### config.mk
export PLATFORM = asap7
export DESIGN_NAME = fetch_sequencer
export DESIGN_NICKNAME = d
export VERILOG_FILES = /design/src/rtl/fetch_sequencer.sv
export SDC_FILE = /design/constraint.sdc
export NUM_CORES = 1
export LEC_CHECK = 0
export BUFFER_PORTS_ARGS = -buffer_cell BUFx4_ASAP7_75t_R
export CORE_MARGIN = 1.2
export CORE_UTILIZATION = 31
export CORNER = WC
export DETAILED_ROUTE_END_ITERATION = 6
export PLACE_DENSITY = 0.48
export SYNTH_ARGS = -nofsm -noshare
export SYNTH_HDL_FRONTEND = slang
export SYNTH_SLANG_ARGS = --single-unit
export TNS_END_PERCENT = 30
### constraint.sdc
# times in ps, capacitances in fF
create_clock -name clk -period 630 [get_ports clk]
set_clock_uncertainty 10 [all_clocks]
set_input_delay 31.5 -clock clk [delete_from_list [all_inputs] [get_ports clk]]
set_output_delay 31.5 -clock clk [all_outputs]
set_load 2 [all_outputs]
### src/rtl/fetch_sequencer.sv
// Instruction-fetch controller: owns the fetch PC, issues one word read at a
// time over a req/ack handshake, and buffers {pc, instr} pairs in a small
// first-word-fall-through prefetch queue for decode. Redirects flush the
// queue and drop any in-flight word; illegal fetch PCs raise a fault once the
// queue has drained.
module fetch_sequencer #(
    parameter int          DEPTH     = 4,
    parameter logic [31:0] RESET_PC  = 32'h0040_0000,
    parameter logic [31:0] MEM_BASE  = 32'h0040_0000,
    parameter logic [31:0] MEM_LIMIT = 32'h0040_4000
) (
    input  logic        clk,
    input  logic        rst_n,
    input  logic        redirect_valid,
    input  logic [31:0] redirect_pc,
    output logic        out_valid,
    input  logic        out_ready,
    output logic [31:0] out_instr,
    output logic [31:0] out_pc,
    output logic        mem_req,
    output logic [31:0] mem_addr,
    input  logic        mem_ack,
    input  logic [31:0] mem_rdata,
    output logic        fault,
    output logic [31:0] fault_pc
);

    localparam int PTR_W = (DEPTH > 1) ? $clog2(DEPTH) : 1;
    localparam int CNT_W = PTR_W + 1;
    localparam logic [CNT_W-1:0] FULL_COUNT = CNT_W'(DEPTH);

    localparam logic [1:0] ST_RUN     = 2'd0;
    localparam logic [1:0] ST_DISCARD = 2'd1;
    localparam logic [1:0] ST_FAULT   = 2'd2;

    // Fetch address is legal when word aligned and inside the memory window.
    function automatic logic is_legal(input logic [31:0] addr);
        return (addr >= MEM_BASE) && (addr <= MEM_LIMIT) && (addr[1:0] == 2'b00);
    endfunction

    logic [1:0]       r_state;
    logic [31:0]      r_fetch_pc;
    logic [CNT_W-1:0] r_count;
    logic [PTR_W-1:0] r_rd_ptr;
    logic [PTR_W-1:0] r_wr_ptr;
    logic             r_mem_req;
    logic [31:0]      r_mem_addr;
    logic [31:0]      r_fault_pc;

    logic [1:0]       w_state_next;
    logic [31:0]      w_fetch_pc_next;
    logic [CNT_W-1:0] w_count_next;
    logic [PTR_W-1:0] w_rd_ptr_next;
    logic [PTR_W-1:0] w_wr_ptr_next;
    logic             w_mem_req_next;
    logic [31:0]      w_mem_addr_next;
    logic [31:0]      w_fault_pc_next;

    logic             w_legal;
    logic             w_push;
    logic             w_pop;
    logic [31:0]      w_pc_inc;
    logic [31:0]      w_pc_after;
    logic [CNT_W-1:0] w_count_upd;

    logic [31:0] w_entry_pc    [DEPTH];
    logic [31:0] w_entry_instr [DEPTH];

    assign w_legal    = is_legal(r_fetch_pc);
    // Only words fetched in RUN are kept; a redirect in the same cycle wins.
    assign w_push     = r_mem_req && mem_ack && (r_state == ST_RUN) && !redirect_valid;
    assign w_pop      = (r_count != '0) && out_ready && !redirect_valid;
    assign w_pc_inc   = r_fetch_pc + 32'd4;
    assign w_pc_after = w_push ? w_pc_inc : r_fetch_pc;
    assign w_count_upd = r_count + CNT_W'(w_push) - CNT_W'(w_pop);

    // Next-state logic for the control FSM, fetch PC, request and queue pointers.
    always_comb begin
        w_state_next    = r_state;
        w_fetch_pc_next = r_fetch_pc;
        w_count_next    = r_count;
        w_rd_ptr_next   = r_rd_ptr;
        w_wr_ptr_next   = r_wr_ptr;
        w_mem_req_next  = r_mem_req;
        w_mem_addr_next = r_mem_addr;
        w_fault_pc_next = r_fault_pc;

        if (redirect_valid) begin
            w_count_next    = '0;
            w_rd_ptr_next   = '0;
            w_wr_ptr_next   = '0;
            w_fetch_pc_next = redirect_pc;
            w_fault_pc_next = '0;
            if (r_mem_req && !mem_ack) begin
                // Request still in flight: keep it up with its old address
                // and throw the returning word away.
                w_state_next = ST_DISCARD;
            end else begin
                w_state_next   = ST_RUN;
                w_mem_req_next = 1'b0;
            end
        end else begin
            w_count_next = w_count_upd;
            if (w_push) begin
                w_wr_ptr_next   = r_wr_ptr + PTR_W'(1);
                w_fetch_pc_next = w_pc_inc;
            end
            if (w_pop) begin
                w_rd_ptr_next = r_rd_ptr + PTR_W'(1);
            end

            case (r_state)
                ST_RUN: begin
                    if (r_mem_req && !mem_ack) begin
                        // Request held until the memory answers.
                        w_mem_req_next = 1'b1;
                    end else if (!w_legal) begin
                        w_state_next    = ST_FAULT;
                        w_fault_pc_next = r_fetch_pc;
                        w_mem_req_next  = 1'b0;
                    end else begin
                        w_mem_req_next  = is_legal(w_pc_after) && (w_count_upd < FULL_COUNT);
                        w_mem_addr_next = w_pc_after;
                    end
                end
                ST_DISCARD: begin
                    if (mem_ack) begin
                        w_state_next   = ST_RUN;
                        w_mem_req_next = 1'b0;
                    end
                end
                ST_FAULT: begin
                    w_mem_req_next = 1'b0;
                end
                default: begin
                    w_state_next   = ST_RUN;
                    w_mem_req_next = 1'b0;
                end
            endcase
        end
    end

    // Control and pointer registers.
    always_ff @(posedge clk or negedge rst_n) begin
        if (!rst_n) begin
            r_state    <= ST_RUN;
            r_fetch_pc <= RESET_PC;
            r_count    <= '0;
            r_rd_ptr   <= '0;
            r_wr_ptr   <= '0;
            r_mem_req  <= 1'b0;
            r_mem_addr <= '0;
            r_fault_pc <= '0;
        end else begin
            r_state    <= w_state_next;
            r_fetch_pc <= w_fetch_pc_next;
            r_count    <= w_count_next;
            r_rd_ptr   <= w_rd_ptr_next;
            r_wr_ptr   <= w_wr_ptr_next;
            r_mem_req  <= w_mem_req_next;
            r_mem_addr <= w_mem_addr_next;
            r_fault_pc <= w_fault_pc_next;
        end
    end

    genvar gi;
    generate
        for (gi = 0; gi < DEPTH; gi++) begin : g_entry
            logic [31:0] r_pc;
            logic [31:0] r_instr;
            logic        w_load;

            assign w_load = w_push && (r_wr_ptr == PTR_W'(gi));

            // Capture the returned word into this slot when it is the tail.
            always_ff @(posedge clk or negedge rst_n) begin
                if (!rst_n) begin
                    r_pc    <= '0;
                    r_instr <= '0;
                end else if (w_load) begin
                    r_pc    <= r_fetch_pc;
                    r_instr <= mem_rdata;
                end
            end

            assign w_entry_pc[gi]    = r_pc;
            assign w_entry_instr[gi] = r_instr;
        end
    endgenerate

    assign out_valid = (r_count != '0);
    assign out_pc    = w_entry_pc[r_rd_ptr];
    assign out_instr = w_entry_instr[r_rd_ptr];
    assign mem_req   = r_mem_req;
    assign mem_addr  = r_mem_addr;
    assign fault     = (r_state == ST_FAULT) && (r_count == '0);
    assign fault_pc  = r_fault_pc;

endmodule

==> results by stage, run 1 <==
Global routing:
- The first global-routing pass estimated 10400 um of wire.
- Global routing used 8.12% of the available tracks across all layers.
- The total overflow left after global routing is 0.
- The via count of the first global-routing pass was 17.9k.
- The pin count of the biggest net entering global routing is 80.

STA:
- The final count of negative-setup-slack endpoints is 0.
- The final hold violation count is 0.
- Timing would allow up to 1620 MHz.
- Setup repair after global routing left no endpoint under its margin.
- The max-slew headroom at the worst pin is 18.1%.
- The worst path uses 97.7% of the clock period.
- The setup total negative slack is 0 ps.
- The count of final max-slew check failures is 0.
- The worst path needs 615 ps of the cycle, external delays included.
- The measured slew at the worst slew-check pin is 262 ps.

Synth:
- The simple-gate area share of the yosys netlist is 18.0%.
- The cell count after synthesis came out at 1811.
- For this run, the number of Yosys warnings is 1.
- The combinational family with the most area after synthesis is compound AO/OA/AOI/OAI gates.
- The leading area contributor after synthesis is DFFASRHQNx1_ASAP7_75t_R.
- Each instance of the synthesized netlist takes up on average 0.147 um^2.
- The fraction of post-synthesis cell area in the top cell type by area is 51.5%.
- The predominant post-synthesis flop cell is DFFASRHQNx1_ASAP7_75t_R.
- The async set-or-reset flop fraction in the synthesized netlist is 100%.
- Yosys instantiated no cell more often than DFFASRHQNx1_ASAP7_75t_R.
- The distinct cell type count after synthesis is 32.
- The mapped netlist covers 267 um^2.
- The share of the synthesized netlist area taken by xor and xnor gates is 1.64%.
- For this run, the register share of the synthesized area comes to 51.5%.
- In this run, synthesis produced a sequential element count of 362.
- The commonest cells after synthesis are 362 x DFFASRHQNx1_ASAP7_75t_R, 251 x AO21x1_ASAP7_75t_R, 192 x AND2x2_ASAP7_75t_R.
- The post-synthesis compound-gate area fraction is 21.6%.
- Ranked by total cell area, the synthesized netlist is headed by DFFASRHQNx1_ASAP7_75t_R 51%, AO21x1_ASAP7_75t_R 8.2%, AND2x2_ASAP7_75t_R 6.3%.
- Summing the areas of all fa, ha and maj instances in the mapped netlist gives 0.0766% of the synthesized area.

Critical path:
- On the critical path, the stage with the largest delay is an instance of OR5x1_ASAP7_75t_R.
- The cell family contributing the most delay on the critical path is simple AND/OR/NAND/NOR gates.
- The endpoint kind of the worst setup timing path is a flop.
- The launching point of the worst reg2reg path is r_fetch_pc[7].
- Walking the worst path, the cells encountered are OR3x1 -> OR3x1 -> OR5x1 -> OR3x1 -> OR4x1 -> AOI22x1 -> BUFx2.
- On the worst path, the slowest cell contributes a delay of 117 ps.
- The number of cells on the worst reg-to-reg path is 7.
- The largest fanout on the critical path is 9.
- The most numerous cell type found on the critical path is OR3x1_ASAP7_75t_R.
- The number of buffers and inverters on the critical path is 1.
- The worst-case register-to-register setup slack is 15 ps.
- The required time reported for the critical path endpoint is 728 ps.
- The critical path class is flop to flop.
- The end of the worst register-to-register path is r_fetch_pc[28].
- At the worst endpoint, the arrival time is 713 ps.
- The critical path launch point type is a flop.

Clock tree:
- The number of buffers inserted during clock tree synthesis is 24.
- For the worst-skew pair, the clock arrives at the later sink with an insertion delay of 142 ps.
- The cell at the root of the clock tree is BUFx8_ASAP7_75t_R.
- After clock tree synthesis, the clock-pin slew on the worst setup and hold paths is 25 ps.
- The tree built by TritonCTS fans out to 362 sinks.
- Counting along the longest clock path gives a buffer depth of 3.
- The post-CTS setup buffer count is 0.
- The clock tree from TritonCTS is done.
- The maximum level of the CTS H-tree is 1.

Die:
- The die covers 1010 um^2.
- Measured along the x axis, the die boundary spans 31.7 um.
- The vertical die dimension is 31.7 um.
- The area of the core is 853 um^2.
- Once the floorplan was initialized, standard cells occupied 31.2% of the core.
- The row count is 108.
- The I/O pin total is 200.

Route:
- The total M3 wirelength after detailed routing is 3380 um.
- The average wire per standard cell is 2.40 um.
- After detailed routing, the total wire length is 6880 um.
- In this run, the number of DRC markers left after iteration 0 of detailed routing was 372.
- The total M4 wirelength after detailed routing is 499 um.
- The M2 routed wirelength after detailed routing is 2860 um.
- The number of vias after detailed routing is 19.4k.
- After detailed routing, the number of vias per cell comes to 6.76.
- Before antenna repair, the detailed router went through 4 iterations.
- The antenna violation net count after detailed routing is 0.
- The highest metal layer used by the detailed router is M5.
- In the routed design, unresolved DRC markers number 0.

Layout:
- The synthesis-to-layout area growth is 25.7%.
- The number of non-filler instances in the completed layout is 2866.
- Cells with a size suffix above 1 make up 37.2% of the layout.
- The count of inserted antenna diode cells is 0.
- After the last flow step, the layout net total stands at 2647.

Place:
- The placed cell count is 2568.
- After legalization and detailed placement, the total HPWL measured 4330 um.
- During placement, the flow inserted port buffers numbering 199.
- At the end of routability-driven placement, the weighted congestion stood at 0.546.

Power:
- In this run the power density over the cells is 4130 nW/um^2.
- Summed over all cells, the static leakage comes to 3.96 uW.
- The worst supply voltage drop on vdd is 2.10 mV.

Outcome:
- The flow ran to the end, and the final reports show no timing, DRC or antenna violations.

Hold path:
- The number of instances on the worst hold path is 5.
- For hold timing, the worst endpoint is r_rd_ptr[1].
- The class of the most critical hold timing path is input pin to flop.
- The startpoint of the worst hold path is out_ready.

Job:
- The count of maximum capacitance violations is 0.
[sequential cells by signal (all words and copies together) (netlist names)]
register,cells
r_count,3
fault_pc,32
g_entry.r_instr,128
r_fetch_pc,32
mem_req,1
g_entry.r_pc,128
r_state,2
r_wr_ptr,2
r_rd_ptr,2
mem_addr,32
[worst max path at each step]
stage                         startpoint              to  cells after the start
final                      r_fetch_pc[7]  r_fetch_pc[28]                      7
after global routing         r_rd_ptr[0]      out_pc[14]                      6
after CTS                    r_rd_ptr[0]      out_pc[25]                      6
after detailed placement  r_fetch_pc[12]  r_fetch_pc[28]                      6
after global placement    r_fetch_pc[12]  r_fetch_pc[28]                      6
after floorplan               r_state[1]         mem_req                     12
[worst reg2reg max path, delay by kind of cell, from the launching register on]
family	cells	stage delay, ps
DFF	1	117
buffers and inverters	1	30
AOI/OAI and AO/OA	1	22
and+or+nand+nor	5	403
[kinds of logic (layout without fill, tap and decap cells)]
kind of cell,count (synthesis),in the layout
buffers and inverters,329,752
and+or+nand+nor,539,539
xor gates and xnor gates,27,27
adders and majority gates,1,1
DFF,362,362
other,1,362
AOI/OAI and AO/OA,552,552
[per-stage QoR]
stage                     utilization [%]  worst slack, ps  hold WS (ps)  instance area, um^2  power (uW)
after global placement               35.9             50.6          25.7                  306         936
final                                39.3             14.6          6.30                  335        1380
after CTS                            39.2             4.53         0.421                  335        1400
after global routing                 39.3            0.739         0.449                  335        1440
after floorplan                         -             27.2         -21.3                  282         750
after detailed placement             35.9             46.4          28.4                  306         936
[power breakdown]
| group | switching [uW] | total [uW] | internal [uW] |
|---|---|---|---|
| clock | 204 | 440 | 236 |
| sequential | 8.66 | 409 | 399 |
| combinational | 274 | 534 | 257 |
[timing repair]
| item | CTS | global route |
|---|---|---|
| hold buffers | 252 | 2 |
| endpoints found under the setup margin | 0 | 35 |
| endpoints found under the hold margin | 510 | 2 |
[placed cells by master, fill, tap and decap left out, types with 11 or more instances in the layout]
cell / n
DFFASRHQNx1_ASAP7_75t_R: 362
TIEHIx1_ASAP7_75t_R: 362
BUFx2_ASAP7_75t_R: 312
AO21x1_ASAP7_75t_R: 251
BUFx4_ASAP7_75t_R: 198
AND2x2_ASAP7_75t_R: 192
INVx1_ASAP7_75t_R: 172
NAND2x1_ASAP7_75t_R: 123
NOR2x1_ASAP7_75t_R: 110
AOI21x1_ASAP7_75t_R: 93
OA211x2_ASAP7_75t_R: 64
OA21x2_ASAP7_75t_R: 57
OAI21x1_ASAP7_75t_R: 47
OR2x2_ASAP7_75t_R: 44
OAI22x1_ASAP7_75t_R: 33
OR3x1_ASAP7_75t_R: 23
BUFx16f_ASAP7_75t_R: 21
OR4x1_ASAP7_75t_R: 15
AND3x1_ASAP7_75t_R: 14
XNOR2x2_ASAP7_75t_R: 14
XOR2x2_ASAP7_75t_R: 11
[metal layers]
layer / vias up / global-route usage [%]
M1: 7052 / -
M4: 135 / 1.88
M6: 0 / 0
M2: 11300 / 19.9
M5: 0 / 1.01
M3: 867 / 16.7
M7: - / 0
[cell type report]
cell class                      instances  area [um^2]
Fill cell                            4310          518
Sequential cell                       362          137
Multi-Input combinational cell       1119          110
Timing Repair Buffer                  533         46.2
Tie cell                              362         15.8
Clock buffer                           34         8.79
Tap cell                              271         7.90
Inverter                              175         7.73
Clock inverter                         10         1.21
No activity file was read; power rests on OpenSTA's default activity.
==> inputs of run 2 (changes only) <==
clock period = 690 ps   (was 630 ps; I/O delays follow)
==> run 2 against run 1 <==
  * Global-route usage decreased by 0.098 points
  * Total power decreased by 10%
  * Worst hold slack improved by 2.7 ps
  * First-iteration DRC count decreased by 9.7%
  * Cell area decreased by 0.87%
  * Utilization decreased by 0.34 points
  * Largest power group unchanged
==> results by stage, run 2 (synthesis results as in run 1) <==
Die:
- The width of the die is 31.7 um (unchanged).
- The I/O pin total came to 200 (unchanged).
- The area of the die is 1010 um^2 (unchanged).
- The initial standard-cell utilization of the core was 31.2% (unchanged).
- The row count was 108 (unchanged).
- The area of the core is 853 um^2 (unchanged).
- The vertical die dimension is 31.7 um (unchanged).

Power:
- The total power density per cell area is 3730 nW/um^2 (-9.6%).
- The internal power of the cells is 802 uW (-10%).
- The fraction of power spent switching nets is 35.0% (-0.17 points).
- The worst supply voltage drop on vdd came to 1.94 mV (-8.0%).
- The fraction of power consumed by the clock network is 30.6% (-1.2 points).
- The relative contribution of sequential cells to total power is 30.2% (+0.6 points).
- The combinational fraction of design power was 39.2% (+0.6 points).
- The overall power after layout was 1240 uW (-10%).
- The static leakage power is 3.92 uW (-1.2%).
- The power dissipated by switching net loads is 433 uW (-11%).

Critical path:
- The critical path in this run is classified as flop to output port.
- The most critical setup path has its endpoint at out_instr[5].
- The launch point of the worst path is r_rd_ptr[0].
- The required time reported for the critical path endpoint is 646 ps (-82 ps).
- STA classifies the critical path endpoint as an output port.
- The number of cells on the worst reg-to-reg path is 7 (unchanged).
- The startpoint identified for the worst register-to-register timing path is r_fetch_pc[4].
- The largest fanout on the critical path is 76 (+67).
- The arrival time reported for the critical path endpoint was 605 ps (-108 ps).
- The endpoint identified for the worst register-to-register timing path is r_fetch_pc[26].
- STA classifies the critical path startpoint as a flop.
- The worst-case register-to-register setup slack is 84 ps (+69 ps).

Place:
- The final weighted congestion of routability-driven global placement is 0.548 (+0.35%).
- The worst slack after detailed placement is 98.1 ps (+51.7 ps).
- The number of port buffers is 199 (unchanged).
- The placed wire-length estimate was 4310 um (-0.62%).

Layout:
- The count of inserted antenna diode cells is 0 (unchanged).
- The number of inserted filler cells in the final layout was 4226 (-1.9%).
- The layout cell share with drive strength beyond 1 is 36.4% (-0.78 points).
- The largest registers in the layout are g_entry.r_instr: 128 flops, g_entry.r_pc: 128 flops.
- The synthesis-to-layout area growth is 24.6%.
- The area occupied by multi-input gates is 110 um^2 (unchanged).
- The register area was 137 um^2 (unchanged).
- The number of nets in the layout was 2618 (-1.1%).
- The library cells used most frequently in the layout, excluding fill and tap cells, are 362 x DFFASRHQNx1_ASAP7_75t_R, 362 x TIEHIx1_ASAP7_75t_R, 281 x BUFx2_ASAP7_75t_R.

Route:
- The antenna violation net count after detailed routing is 0 (unchanged).
- The average wire per standard cell was 2.40 um (+0.13%).
- The average via count per standard cell is 6.75 (about the same).
- The number of vias after detailed routing came to 19.1k (-1.2%).
- The number of DRC markers after the initial detailed-route iteration is 336 (-9.7%).
- The aggregate routed wire length is 6810 um (-0.99%).
- The remaining routing DRC violations is 0 (unchanged).
- The total iterations of the first detailed-routing run is 4 (unchanged).

Clock tree:
- The clock tree buffer depth was 3 (unchanged).
- The cell at the root of the clock tree is BUFx8_ASAP7_75t_R.
- The TritonCTS sink count is 362 (unchanged).
- The number of buffers inserted during clock tree synthesis is 23 (-4.2%).
- The clock-pin slew on the worst setup and hold paths is 25 ps (about the same).
- The post-CTS setup buffer count came to 0 (unchanged).
- The later-pin clock latency in the skew report is 135 ps (-7 ps).
- The number of buffers inserted for hold repair after clock tree synthesis is 226 (-10%).
- The maximum level of the CTS H-tree came to 1 (unchanged).
- TritonCTS built the clock tree.

Global routing:
- The overall track demand over capacity in global routing came to 8.02% (-0.098 points).
- The via count of the first global-routing pass was 17.6k (-1.7%).
- The wire length of the first global-routing pass is 10300 um (-1.6%).
- The total grt overflow is 0 (unchanged).
- The pin count of the biggest net entering global routing is 87 (+8.8%).

Outcome:
- The flow ran to the end, and the final reports show no timing, DRC or antenna violations.

STA:
- The count of final max-slew check failures is 0 (unchanged).
- After layout, the worst path uses 94.2% of the clock period.
- Setup repair after global routing left no endpoint under its margin.
- The highest clock rate is 1540 MHz.
- The final period demand of the worst path is 650 ps.
- The final count of negative-setup-slack endpoints is 0 (unchanged).
- The measured slew at the worst slew-check pin is 238 ps (-23.8 ps).
- The final hold violation count is 0 (unchanged).
- The setup total negative slack is 0 ps (unchanged).
- The minimum setup slack in the final design is 40.0 ps (+25.4 ps).
- The max-slew headroom at the worst pin came to 25.5% (+7.4 points).

Job:
- The count of maximum capacitance violations is 0 (unchanged).

Hold path:
- In this run the worst hold path is classified as input pin to flop.
-- run 2: worst max-delay path, cell delays in order, from the launching register on --
cell,delay (ps)
DFFASRHQNx1_ASAP7_75t_R,105
BUFx6f_ASAP7_75t_R,58
BUFx6f_ASAP7_75t_R,84
NAND2x1_ASAP7_75t_R,27
OA211x2_ASAP7_75t_R,62
AO21x1_ASAP7_75t_R,38
BUFx4_ASAP7_75t_R,44
-- run 2: worst min path at each step --
stage                        start               endpoint  slack [ps]  cells after the start
floorplan                    rst_n         r_fetch_pc[22]         -18                      0
global placement             rst_n  g_entry[3].r_instr[2]          36                      1
detailed placement           rst_n  g_entry[3].r_instr[2]          36                      1
CTS                 redirect_pc[5]          r_fetch_pc[5]         0.2                      5
global route        redirect_pc[3]          r_fetch_pc[3]         0.2                      5
finish              redirect_pc[4]          r_fetch_pc[4]           9                      5
-- run 2: per-layer routing --
layer	share of wire (%)	wire length (um)	vias up	track usage, %
M2	42	2830	11200	19.4
M5	2.1	143	0	1.01
M7	0	0	-	0
M1	-	-	6991	-
M6	0	0	0	0
M4	6.9	468	136	1.82
M3	49	3370	834	16.7
-- run 2: metrics by stage --
stage	instance area, um^2	hold WS, ps	std cells	utilization, %
3_5_place_dp	306	36.5	2560	35.8
2_1_floorplan	282	-18.3	2172	-
6_report	332	8.96	2834	38.9
5_1_grt	332	0.223	2834	38.9
3_3_place_gp	306	36.2	2560	35.8
4_1_cts	331	0.180	2826	38.8
-- run 2: final cells by class --
type | count | area share, %
tie | 362 | 4.77
multi-input combinational | 1119 | 33.1
sequential | 362 | 41.3
tap | 271 | 2.38
clock buffer | 32 | 2.51
timing repair buffer | 505 | 13.3
clock inverter | 8 | 0.206
inverter | 175 | 2.33
-- run 2: power by group through the flow --
stage	Combinational [uW]	Clock, uW	Sequential, uW
after global routing	513	403	374
after detailed placement	472	0	382
after global placement	471	0	382
final	486	379	374
after CTS	489	388	374
after floorplan	306	0	379
==> inputs of run 3 (changes only) <==
RECOVER_POWER = 50   (was default)
==> run 3 against run 2 <==
  * The flow now finishes with violations (max-slew violations)
  * Sequential share of layout area increased by 0.062 points
  * Cell count is the same
  * Sequential power about the same
  * Via count is essentially flat
  * Setup slack gained 6.5 ps
  * Cell area down 0.15%
  * Total power barely moved
  * Register-to-register slack hardly changed
  * Die area stayed put
  * First-iteration DRC count down 1.2%
  * Sequential cell count unchanged
  * Critical path type unchanged
  * Largest power group unchanged
==> results by stage, run 3 (synthesis results as in run 1) <==
Power:
- The combinational fraction of design power is 39.1% (about the same).
- The fraction of power spent switching nets came to 35.0% (about the same).
- The fraction of power consumed by the clock network came to 30.6% (about the same).
- The static leakage power is 3.90 uW (-0.32%).
- The worst supply voltage drop on vdd was 1.93 mV (-0.25%).
- The power dissipated by switching net loads is 433 uW (-0.14%).
- The total power density per cell area is 3730 nW/um^2 (about the same).
- The internal power of the cells is 801 uW (about the same).
- The relative contribution of sequential cells to total power was 30.2% (about the same).

Clock tree:
- The TritonCTS sink count came to 362 (unchanged).
- The maximum level of the CTS H-tree is 1 (unchanged).
- The post-CTS setup buffer count is 0 (unchanged).
- The clock-pin slew on the worst setup and hold paths came to 24 ps (about the same).
- The number of buffers inserted for hold repair after clock tree synthesis came to 226 (unchanged).
- The clock tree buffer depth is 3 (unchanged).
- The number of buffers inserted during clock tree synthesis was 23 (unchanged).
- The later-pin clock latency in the skew report is 135 ps (about the same).
- Clock tree synthesis selected as its root buffer the cell BUFx8_ASAP7_75t_R.
- The clock tree from TritonCTS is done.

Hold path:
- The min-delay analysis places its worst path in the category input pin to flop.
- The worst hold path begins at mem_ack.

Global routing:
- The overall track demand over capacity in global routing is 8.02% (unchanged).
- The via count of the first global-routing pass is 17.6k (unchanged).
- The wire length of the first global-routing pass is 10300 um (unchanged).
- The pin count of the biggest net entering global routing is 87 (unchanged).
- The total grt overflow was 0 (unchanged).

STA:
- Setup repair after global routing left no endpoint under its margin.
- The final period demand of the worst path is 644 ps (-6.48 ps).
- The final count of negative-setup-slack endpoints is 0 (unchanged).
- The measured slew at the worst slew-check pin was 519 ps (+280 ps).
- The max-slew headroom at the worst pin is -62.0% (-88 points).
- The highest clock rate was 1550 MHz (+1.0%).
- The count of final max-slew check failures is 274 (+274).
- The final critical-path share of the clock period is 93.3% (-0.94 points).
- The setup total negative slack came to 0 ps (unchanged).
- The final hold slack is 8.97 ps (+0.0175 ps).
- The final hold violation count is 0 (unchanged).

Die:
- The I/O pin total is 200 (unchanged).
- The vertical die dimension is 31.7 um (unchanged).
- The width of the die was 31.7 um (unchanged).
- The initial standard-cell utilization of the core is 31.2% (unchanged).
- The area of the core is 853 um^2 (unchanged).
- The row count came to 108 (unchanged).
- The area of the die came to 1010 um^2 (unchanged).

Route:
- The number of vias after detailed routing is 19.1k (-0.010%).
- The antenna violation net count after detailed routing is 0 (unchanged).
- The aggregate routed wire length is 6820 um (+0.10%).
- The remaining routing DRC violations came to 0 (unchanged).
- The average via count per standard cell is 6.75 (about the same).
- The number of DRC markers after the initial detailed-route iteration is 332 (-1.2%).
- The total iterations of the first detailed-routing run is 4 (unchanged).
- The average wire per standard cell is 2.41 um (+0.10%).

Place:
- The final weighted congestion of routability-driven global placement is 0.548 (unchanged).
- The placed wire-length estimate is 4310 um (unchanged).
- The number of port buffers is 199 (unchanged).

Critical path:
- The launch point of the worst path is r_rd_ptr[0].
- The worst setup path is launched from a flop.
- The slowest stage of the critical path is the DFFASRHQNx1_ASAP7_75t_R cell.
- The maximum single-stage delay on the critical path is 105 ps (about the same).
- The critical path is of the flop to output port type.
- The cell with the most instances on the worst path is BUFx6f_ASAP7_75t_R.
- The required time reported for the critical path endpoint is 646 ps (about the same).
- The endpoint kind of the worst setup timing path is an output port.
- The launching point of the worst reg2reg path is r_fetch_pc[4].
- Walking the worst path, the cells encountered are BUFx6f -> BUFx6f -> NAND2x1 -> OA211x2 -> AO21x1 -> BUFx4.
- The largest fanout on the critical path was 76 (unchanged).
- The arrival time reported for the critical path endpoint was 599 ps (-6 ps).

Layout:
- The synthesis-to-layout area growth is 24.4%.
- The number of nets in the layout is 2618 (unchanged).
- The layout cell share with drive strength beyond 1 was 36.4% (unchanged).
- The number of inserted filler cells in the final layout is 4232 (+0.14%).
- The largest registers in the layout are g_entry.r_instr: 128 flops, g_entry.r_pc: 128 flops.
- The count of inserted antenna diode cells is 0 (unchanged).
- Leaving out fill and tap cells, the most frequent cells in the layout are 362 x DFFASRHQNx1_ASAP7_75t_R, 362 x TIEHIx1_ASAP7_75t_R, 287 x BUFx2_ASAP7_75t_R.

Outcome:
- The flow ran to the end, but the final reports show violations.
- The final reports fail on max-slew violations.

Job:
- The count of maximum capacitance violations is 0 (unchanged).
## run 3: cell count changes in the layout (fill, tap and decap cells not counted)
cell | before | now
BUFx5_ASAP7_75t_R | 4 | 3
BUFx6f_ASAP7_75t_R | 10 | 8
BUFx12f_ASAP7_75t_R | 1 | 0
BUFx3_ASAP7_75t_R | 12 | 11
BUFx8_ASAP7_75t_R | 6 | 5
BUFx2_ASAP7_75t_R | 281 | 287
## run 3: per-layer routing
layer  share of wire [%]  track usage [%]  wire length [um]
M5                   2.1             1.01               144
M6                     0                0                 0
M7                     0                0                 0
M3                    50             16.7              3380
M2                    41             19.4              2820
M4                   6.9             1.82               472
## run 3: final timing paths
path / to / slack, ps / cells past startpoint
max in group asynchronous: r_fetch_pc[22] / 347 / 5
setup reg to reg: r_fetch_pc[26] / 84 / 7
hold / removal: mem_addr[9] / 9 / 4
setup / recovery: out_instr[16] / 46 / 6
hold reg to reg: g_entry[1].r_pc[29] / 72 / 1
min in group asynchronous: g_entry[3].r_pc[26] / 70 / 5
## run 3: worst max-delay path: cells and delay by family, from the launching register on
kind	cells	cell delay, ps
DFF	1	105
and+or+nand+nor	1	26
AOI/OAI and AO/OA	2	99
buffers and inverters	3	192
## run 3: area by class of cell
class / count / area [um^2] / area share (%)
clock buffer: 32 / 8.33 / 2.51
clock inverter: 8 / 0.685 / 0.207
inverter: 175 / 7.73 / 2.33
multi-input combinational: 1119 / 110 / 33.2
sequential: 362 / 137 / 41.4
tap: 271 / 7.90 / 2.38
tie: 362 / 15.8 / 4.77
timing repair buffer: 505 / 43.8 / 13.2
## run 3: power by group through the flow
stage	logic (uW)	clock network, uW	registers (uW)
final	485	379	374
after CTS	489	388	374
after global placement	471	0	382
after detailed placement	472	0	382
after global routing	512	403	375
after floorplan	306	0	379
## run 3: through the flow
stage,cell area (um^2),instances,setup WS [ps],util (%),total power [uW]
after floorplan,282,2172,87.2,-,685
after global placement,306,2560,98.3,35.8,853
after detailed placement,306,2560,98.1,35.8,854
after CTS,331,2826,51.5,38.8,1250
after global routing,332,2834,18.4,38.9,1290
final,332,2834,46.5,38.9,1240
